`src/rtl/instruction_sequencer.sv`:
```
// Instruction sequencer: loads a program of up to DEPTH words into a local
// buffer, then issues it in order to a processor on request. Issue can be
// held by a stall input. A one-cycle done pulse follows the final issue, and
// the program stays in the buffer so it can be run again.
module instruction_sequencer #(
  parameter int DEPTH = 16,
  parameter int IW    = 13,
  localparam int AW   = $clog2(DEPTH)
) (
  input  logic          clk,
  input  logic          rst,
  input  logic          prog_valid,
  output logic          prog_ready,
  input  logic [IW-1:0] prog_instr,
  input  logic          prog_last,
  input  logic          start,
  input  logic          stall,
  output logic [IW-1:0] instruction,
  output logic          instr_valid,
  output logic [AW-1:0] pc,
  output logic [AW:0]   prog_len,
  output logic          busy,
  output logic          done
);

  localparam logic [2:0] S_IDLE  = 3'd0;
  localparam logic [2:0] S_LOAD  = 3'd1;
  localparam logic [2:0] S_READY = 3'd2;
  localparam logic [2:0] S_RUN   = 3'd3;
  localparam logic [2:0] S_DONE  = 3'd4;

  logic [2:0]    r_state;
  logic [AW-1:0] r_pc;
  logic [AW:0]   r_len;
  logic [IW-1:0] r_mem [DEPTH];

  logic          w_accept;
  logic [AW-1:0] w_waddr;
  logic [AW:0]   w_len_inc;
  logic          w_last_issue;

  // A word is taken whenever the source offers one and we are not executing.
  assign prog_ready = (r_state == S_IDLE) || (r_state == S_LOAD) || (r_state == S_READY);
  assign w_accept   = prog_valid && prog_ready;

  // A new program always starts at entry 0; only LOAD appends after prog_len.
  assign w_waddr      = (r_state == S_LOAD) ? r_len[AW-1:0] : '0;
  assign w_len_inc    = r_len + (AW+1)'(1);
  assign w_last_issue = ({1'b0, r_pc} == (r_len - (AW+1)'(1)));

  assign instruction = r_mem[r_pc];
  assign instr_valid = (r_state == S_RUN) && !stall;
  assign pc          = r_pc;
  assign prog_len    = r_len;
  assign busy        = (r_state == S_LOAD) || (r_state == S_RUN);
  assign done        = (r_state == S_DONE);

  // Program buffer write port.
  // NOTE: the buffer has no reset on purpose; it is only read below prog_len,
  // which reset clears, so stale contents can never be issued.
  always_ff @(posedge clk) begin
    if (!rst && w_accept) begin
      r_mem[w_waddr] <= prog_instr;
    end
  end

  // Control FSM: load bookkeeping, start handling and program counter.
  // NOTE: all state here uses non-blocking assignments so every register
  // samples pre-edge values, independent of statement order.
  always_ff @(posedge clk) begin
    if (rst) begin
      r_state <= S_IDLE;
      r_pc    <= '0;
      r_len   <= '0;
    end else begin
      case (r_state)
        S_IDLE, S_READY: begin
          if (w_accept) begin
            // A new first word discards any program already held.
            r_len   <= (AW+1)'(1);
            r_state <= prog_last ? S_READY : S_LOAD;
          end else if ((r_state == S_READY) && start) begin
            r_pc    <= '0;
            r_state <= S_RUN;
          end
        end
        S_LOAD: begin
          if (w_accept) begin
            r_len <= w_len_inc;
            // Filling the last entry ends the load just like prog_last.
            if (prog_last || (w_len_inc == (AW+1)'(DEPTH))) begin
              r_state <= S_READY;
            end
          end
        end
        S_RUN: begin
          if (!stall) begin
            if (w_last_issue) begin
              r_state <= S_DONE;
            end else begin
              r_pc <= r_pc + AW'(1);
            end
          end
        end
        S_DONE: begin
          r_state <= S_READY;
        end
        default: begin
          r_state <= S_IDLE;
        end
      endcase
    end
  end

endmodule

```
`config.mk`:
```
export PLATFORM = asap7
export DESIGN_NAME = instruction_sequencer
export DESIGN_NICKNAME = d
export VERILOG_FILES = /design/src/rtl/instruction_sequencer.sv
export SDC_FILE = /design/constraint.sdc
export NUM_CORES = 1
export LEC_CHECK = 0
export ABC_CLOCK_PERIOD_IN_PS = 755
export BUFFER_PORTS_ARGS = -buffer_cell BUFx3_ASAP7_75t_R
export CAP_MARGIN = 20
export CORE_MARGIN = 1
export CORE_UTILIZATION = 68
export CORNER = TC
export CTS_BUF_LIST = BUFx2_ASAP7_75t_R BUFx4_ASAP7_75t_R BUFx8_ASAP7_75t_R
export CTS_CLUSTER_SIZE = 10
export DETAILED_ROUTE_END_ITERATION = 8
export MAX_ROUTING_LAYER = M5
export PLACE_DENSITY_LB_ADDON = 0.25
export SYNTH_ARGS = -nofsm -noshare
export SYNTH_HDL_FRONTEND = slang
export SYNTH_SLANG_ARGS = --single-unit
```
`constraint.sdc`:
```
# times in ps, capacitances in fF
create_clock -name clk -period 755 [get_ports clk]
set_clock_uncertainty 15 [all_clocks]
set_input_delay 75.5 -clock clk [delete_from_list [all_inputs] [get_ports clk]]
set_output_delay 75.5 -clock clk [all_outputs]
set_load 2 [all_outputs]
```
==> results of run 1 <==
-- power by group --
| group | switching [W] | internal [W] |
|---|---|---|
| Clock | 0.000120 | 0.000142 |
| Sequential | 0.0000105 | 0.000381 |
| Combinational | 0.0000474 | 0.0000572 |
-- final timing paths --
kind	startpoint	end	depth (start not counted)
max	register	instruction[2]	6
min	prog_instr[4]	r_mem[11][4]$_DFFE_PP_	2
max reg2reg	r_state[1]$_SDFFE_PP0P_	r_mem[3][5]$_DFFE_PP_	5
min reg2reg	r_mem[2][12]$_DFFE_PP_	r_mem[2][12]$_DFFE_PP_	2
-- Yosys cell counts (17+ instances only) --
library cell / instances
OR3x1: 29
NAND2x1: 113
INVx1: 109
AO21x1: 221
BUFx2: 70
AO21x2: 23
OA211x2: 98
OR2x2: 17
AND3x1: 23
OA21x2: 56
DFFHQNx1: 224
NOR2x1: 176
-- kinds of logic (layout without fill, tap and decap cells) --
logic type,count (synthesis),count (layout),share of synthesized area
and+or+nand+nor,393,393,0.225
xor gates and xnor gates,3,3,0.00302
AOI/OAI and AO/OA,428,428,0.268
DFF,224,224,0.410
buffers and inverters,220,218,0.0930
-- through the flow --
step	util	hold slack [ps]	cell area, um2
final	0.712	3.66	164
after floorplan	-	51.5	159
after detailed placement	0.683	52.4	157
after global routing	0.712	0.0265	164
after global placement	0.683	52.6	157
after CTS	0.711	0.121	164
-- registers in the layout, indices dropped and copies added (netlist names), named ones only --
name	flops
prog_len	5
r_mem	208
pc	4
r_state	3
-- layout by cell type (no fill, tap or decap), types with 2 or more instances in the layout --
cell / n
OR3x1: 29
INVx5: 2
NAND2x1: 113
AO21x2: 23
DFFHQNx1: 222
BUFx8: 26
AND4x1: 3
BUFx2: 25
NOR2x1: 176
AND2x6: 2
OA21x2: 56
AND2x4: 11
INVx2: 6
BUFx4: 3
AO21x1: 221
BUFx3: 46
XNOR2x2: 3
OR4x1: 4
AND3x1: 23
OR2x2: 17
OA211x2: 98
AO221x1: 3
OAI21x1: 16
AND5x1: 5
AO32x1: 4
AND2x2: 6
INVx1: 108
-- worst max-delay path, cell delays in order, from the launching register on --
cell and delay [ps]:
DFFHQNx3 95, BUFx10 58, OA211x2 91, OR3x1 31, AND3x1 18, AO21x1 23
BUFx3 21
-- cell type report --
type / instances / area, um2
Multi-Input combinational cell: 824 / 79.1
Fill cell: 1164 / 66.3
Sequential cell: 224 / 65.4
Clock buffer: 44 / 5.95
Inverter: 116 / 5.28
Timing Repair Buffer: 57 / 4.96
Tap cell: 112 / 3.27
Clock inverter: 1 / 0.0729
-- layer usage --
metal / global-route usage / vias up / wire length (um)
M2: 0.310 / 5887 / 1200
M4: 0.0262 / 72 / 378
M5: 0.0203 / 0 / 65
M7: - / - / 0
M3: 0.254 / 710 / 1520
M1: - / 4202 / -
M6: - / 0 / 0
-- repair_timing --
item                      in CTS  in global routing
hold endpoints to repair      16                 17
hold buffers                   5                  5
gates resized for setup        0                  0
==> reports/results.ini, run 1 <==
[timing]
period_share = 0.838
worst_pin_slew_ps = 347
rsz0062_at_grt = no
setup_ws_ps = 123
max_freq_mhz = 1580
relSlewSlack = -0.0858
hold_viol = 0
slew_violations = 32
fin_crit_ps = 632
finalSetupTns_ps = 0
setup_viol = 0

[global_routing]
gr-total-overflow = 0
grt_first_pass_wirelength_mm = 4.91
grt_max_degree = 157
first_global_vias = 9621
grt_usage = 0.163

[placed_design]
place_ws_ps = 267
place.gp.congestion = 0.650
dp_cells = 1323
numPortBuffers = 44
hpwl_mm = 1.97

[floorplan]
io_pins = 45
die_y_um = 17.3
initial_core_util = 0.691
core_um2 = 230
rows = 56
die_w_um = 17.3
dieArea_um2 = 299

[run_status]
status = finished with violations
violations = max-slew violations

[power_and_ir_drop]
power_w = 0.000759
power_leakage_nw = 162
p_per_area_nw_per_um2 = 4630
vdd_ir_drop_max_v = 0.00209

[clock_network]
postCtsSetupBuffers = 0
numCtsBuffers = 27
htree_levels = 1
numClockSinks = 224
cts_tree = built
path_clk_slew_ps = 15
insertion_delay_ps = 98
cts_max_path_buffers = 3
cts_root_buffer = BUFx4

[worst_setup_path]
reg2reg_slack_ps = 275
cp.required_ps = 665
start_kind = register
cp-end-kind = primary output
critPathKind = reg2out
cp.arrival_ps = 542
path_max_fanout = 156

[synthesis]
ys_top_cells_by_area = DFFHQNx1 41%, AO21x1 12%, NOR2x1 9.7%
syn_nets = 1287
synthCells = 1268
yosysUniqueCellTypes = 40
synth_top_area_frac = 0.410
ys_seq_area_frac = 0.410
yosysWarnings = 1
avgSynthCellArea_um2 = 0.126
synth-async-reset-ratio = 0
synth_area_um2 = 159
ys_ff_latch = 224
synth_ff_type = DFFHQNx1
yosysTopAreaCell = DFFHQNx1

[layout]
layout.nets = 1269
fin_cells = 1378
diodes = 0
drive_above_1_share = 0.265
area_growth_pct = 2.99

[detailed_routing]
drt-initial-drc-count = 225
avgRoutedWirePerCell_um = 2.30
vias_per_cell = 7.89
ant_nets = 0
drc = 0
drtPass1Iterations = 4
wirelength_mm = 3.17
vias = 10900

[worst_hold_path]
min_path_type = in2reg

[job]
max_cap_viol_count = 0

No activity file was read; power rests on OpenSTA's default activity.
==> run 2: changes to the inputs <==
--- a/config.mk
+++ b/config.mk
@@ -5,11 +5,11 @@
 export SDC_FILE = /design/constraint.sdc
 export NUM_CORES = 1
 export LEC_CHECK = 0
-export ABC_CLOCK_PERIOD_IN_PS = 755
+export ABC_CLOCK_PERIOD_IN_PS = 530
 export BUFFER_PORTS_ARGS = -buffer_cell BUFx3_ASAP7_75t_R
 export CAP_MARGIN = 20
 export CORE_MARGIN = 1
-export CORE_UTILIZATION = 68
+export CORE_UTILIZATION = 57
 export CORNER = TC
 export CTS_BUF_LIST = BUFx2_ASAP7_75t_R BUFx4_ASAP7_75t_R BUFx8_ASAP7_75t_R
 export CTS_CLUSTER_SIZE = 10
==> constraint.sdc (replaced) <==
# times in ps, capacitances in fF
create_clock -name clk -period 530 [get_ports clk]
set_clock_uncertainty 15 [all_clocks]
set_input_delay 53 -clock clk [delete_from_list [all_inputs] [get_ports clk]]
set_output_delay 53 -clock clk [all_outputs]
set_load 2 [all_outputs]
==> run 2 against run 1 <==
Against the previous run:
- the flow now finishes without violations
- register-to-register slack lost 160 ps
- critical path type unchanged
- worst hold slack improved by 1.3 ps
- critical endpoint is now instruction[0]
- clock power grew 54%
==> reports/results.ini, run 2 (same netlist as run 1, synthesis figures left out) <==
[detailed_routing]
vias_per_cell = 7.47  ; was 7.89
wl_m2_mm = 1.34  ; was 1.20 mm
drc = 0  ; unchanged
avgRoutedWirePerCell_um = 2.23  ; was 2.30 um
ant_nets = 0  ; unchanged
vias = 10700  ; was 10900
drtPass1Iterations = 4  ; unchanged
drt-initial-drc-count = 259  ; was 225
wirelength_mm = 3.18  ; was 3.17 mm
wl_m4_um = 315  ; was 378 um
route.m3.wl_mm = 1.46  ; was 1.52 mm

[floorplan]
rows = 61  ; was 56
die_y_um = 18.7  ; was 17.3 um
core_um2 = 275  ; was 230 um2
initial_core_util = 0.579  ; was 0.691
dieArea_um2 = 350  ; was 299 um2
die_w_um = 18.7  ; was 17.3 um
io_pins = 45  ; unchanged

[layout]
layout_common_cells = 222 x DFFHQNx1, 221 x AO21x1, 176 x NOR2x1, 113 x NAND2x1, 108 x INVx1  ; unchanged
diodes = 0  ; unchanged
fill_cells = 1442  ; was 1164
layout.nets = 1305  ; was 1269
final_common_cell = DFFHQNx1  ; unchanged
area_growth_pct = 5.35  ; was 2.99%
largest_reg_flops = 208  ; unchanged
largest-register = r_mem  ; unchanged
drive_above_1_share = 0.288  ; was 0.265

[timing]
hold_ws_ps = 4.92  ; was 3.66 ps
hold_viol = 0  ; unchanged
max_freq_mhz = 1920
period_share = 0.985
rsz0062_at_grt = no  ; unchanged
finalSetupTns_ps = 0  ; unchanged
relSlewSlack = 0.293  ; was -0.0858
slew_violations = 0  ; was 32
worst_pin_slew_ps = 226  ; was 347 ps
fin_crit_ps = 522
setup_viol = 0  ; unchanged

[clock_network]
cts_max_path_buffers = 3  ; unchanged
numCtsBuffers = 28  ; was 27
path_clk_slew_ps = 15  ; about the same
insertion_delay_ps = 101  ; was 98 ps
numClockSinks = 224  ; unchanged
htree_levels = 1  ; unchanged
cts_tree = built  ; unchanged
cts_root_buffer = BUFx4  ; unchanged

[job]
max_cap_viol_count = 0  ; unchanged

[worst_setup_path]
cp.required_ps = 462  ; was 665 ps
path_cells = BUFx10, OA211x2, OR3x1, AND3x1, AO21x1, BUFx3  ; unchanged
path_max_fanout = 112  ; was 156
critPathKind = reg2out  ; unchanged
cp.arrival_ps = 454  ; was 542 ps
reg2regPathDepth = 5  ; unchanged
cp-end-kind = primary output  ; unchanged
cp_num_buf_inv = 2  ; unchanged
crit_family = compound AO/OA/AOI/OAI gates  ; unchanged
critPathSlowestCell = DFFHQNx3  ; unchanged
path_depth = 6  ; unchanged
crit_path_max_incr_delay_ps = 76  ; was 95 ps
start_kind = register  ; unchanged

[global_routing]
grt_max_degree = 113  ; was 157
grt_first_pass_wirelength_mm = 4.96  ; was 4.91 mm
gr-total-overflow = 0  ; unchanged
grt_usage = 0.143  ; was 0.163
first_global_vias = 9583  ; was 9621

[power_and_ir_drop]
power_w = 0.00112  ; was 0.000759 W
power_leakage_nw = 167  ; was 162 nW
vdd_ir_drop_max_v = 0.00338  ; was 0.00209 V
p_per_area_nw_per_um2 = 6650  ; was 4630 nW/um2

[placed_design]
place.gp.congestion = 0.605  ; was 0.650
numPortBuffers = 44  ; unchanged
hpwl_mm = 1.85  ; was 1.97 mm

[worst_hold_path]
hold_path_depth = 5  ; was 2
min_path_type = in2reg  ; unchanged

[run_status]
status = complete, no violations  ; was finished with violations

## run 2: per-stage QoR
| stage | instances | util | instance area, um2 | setup WS (ps) |
|---|---|---|---|---|
| floorplan | 1268 | - | 159 | 212 |
| global placement | 1338 | 0.575 | 158 | 123 |
| detailed placement | 1338 | 0.575 | 158 | 126 |
| CTS | 1426 | 0.610 | 168 | 28.7 |
| global route | 1428 | 0.610 | 168 | 10.0 |
| finish | 1428 | 0.610 | 168 | 8.08 |
## run 2: worst paths after layout
kind	startpoint	endpoint	slack (ps)
max	register	instruction[0]	8
min	stall	register	5
max reg2reg	r_state[2]$_SDFFE_PP0P_	r_mem[1][6]$_DFFE_PP_	120
min reg2reg	r_mem[2][10]$_DFFE_PP_	r_mem[2][10]$_DFFE_PP_	53
## run 2: final cells by class
type	count	area, um2	area share
Timing Repair Buffer	92	7.64	0.0455
Inverter	116	5.28	0.0315
Multi-Input combinational cell	824	79.1	0.471
Clock inverter	3	0.233	0.00139
Tap cell	122	3.56	0.0212
Sequential cell	224	65.4	0.390
Clock buffer	47	6.58	0.0392
## run 2: what timing repair did
action	CTS	global route
endpoints found under the hold margin	215	2
gates resized for setup	0	0
setup endpoints to repair	0	0
setup buffers	0	0
hold buffers	38	2
## run 2: tightest hold or removal path, cell delays in order
cell and delay [ps]:
BUFx3 13, INVx1 9, AND2x4 22, AND3x1 17, AO32x1 21
## run 2: metal layers
metal	global-route usage	part of all wire
M2	0.283	0.42
M3	0.212	0.46
M4	0.0234	0.099
M5	0.0180	0.022
M6	-	0
M7	-	0
## run 2: power breakdown
| group | switching, W | leakage (nW) | total, W | internal, W |
|---|---|---|---|---|
| clock network | 0.000179 | 8.73 | 0.000406 | 0.000228 |
| registers | 0.0000144 | 48.2 | 0.000557 | 0.000542 |
| logic | 0.0000685 | 110 | 0.000153 | 0.0000842 |
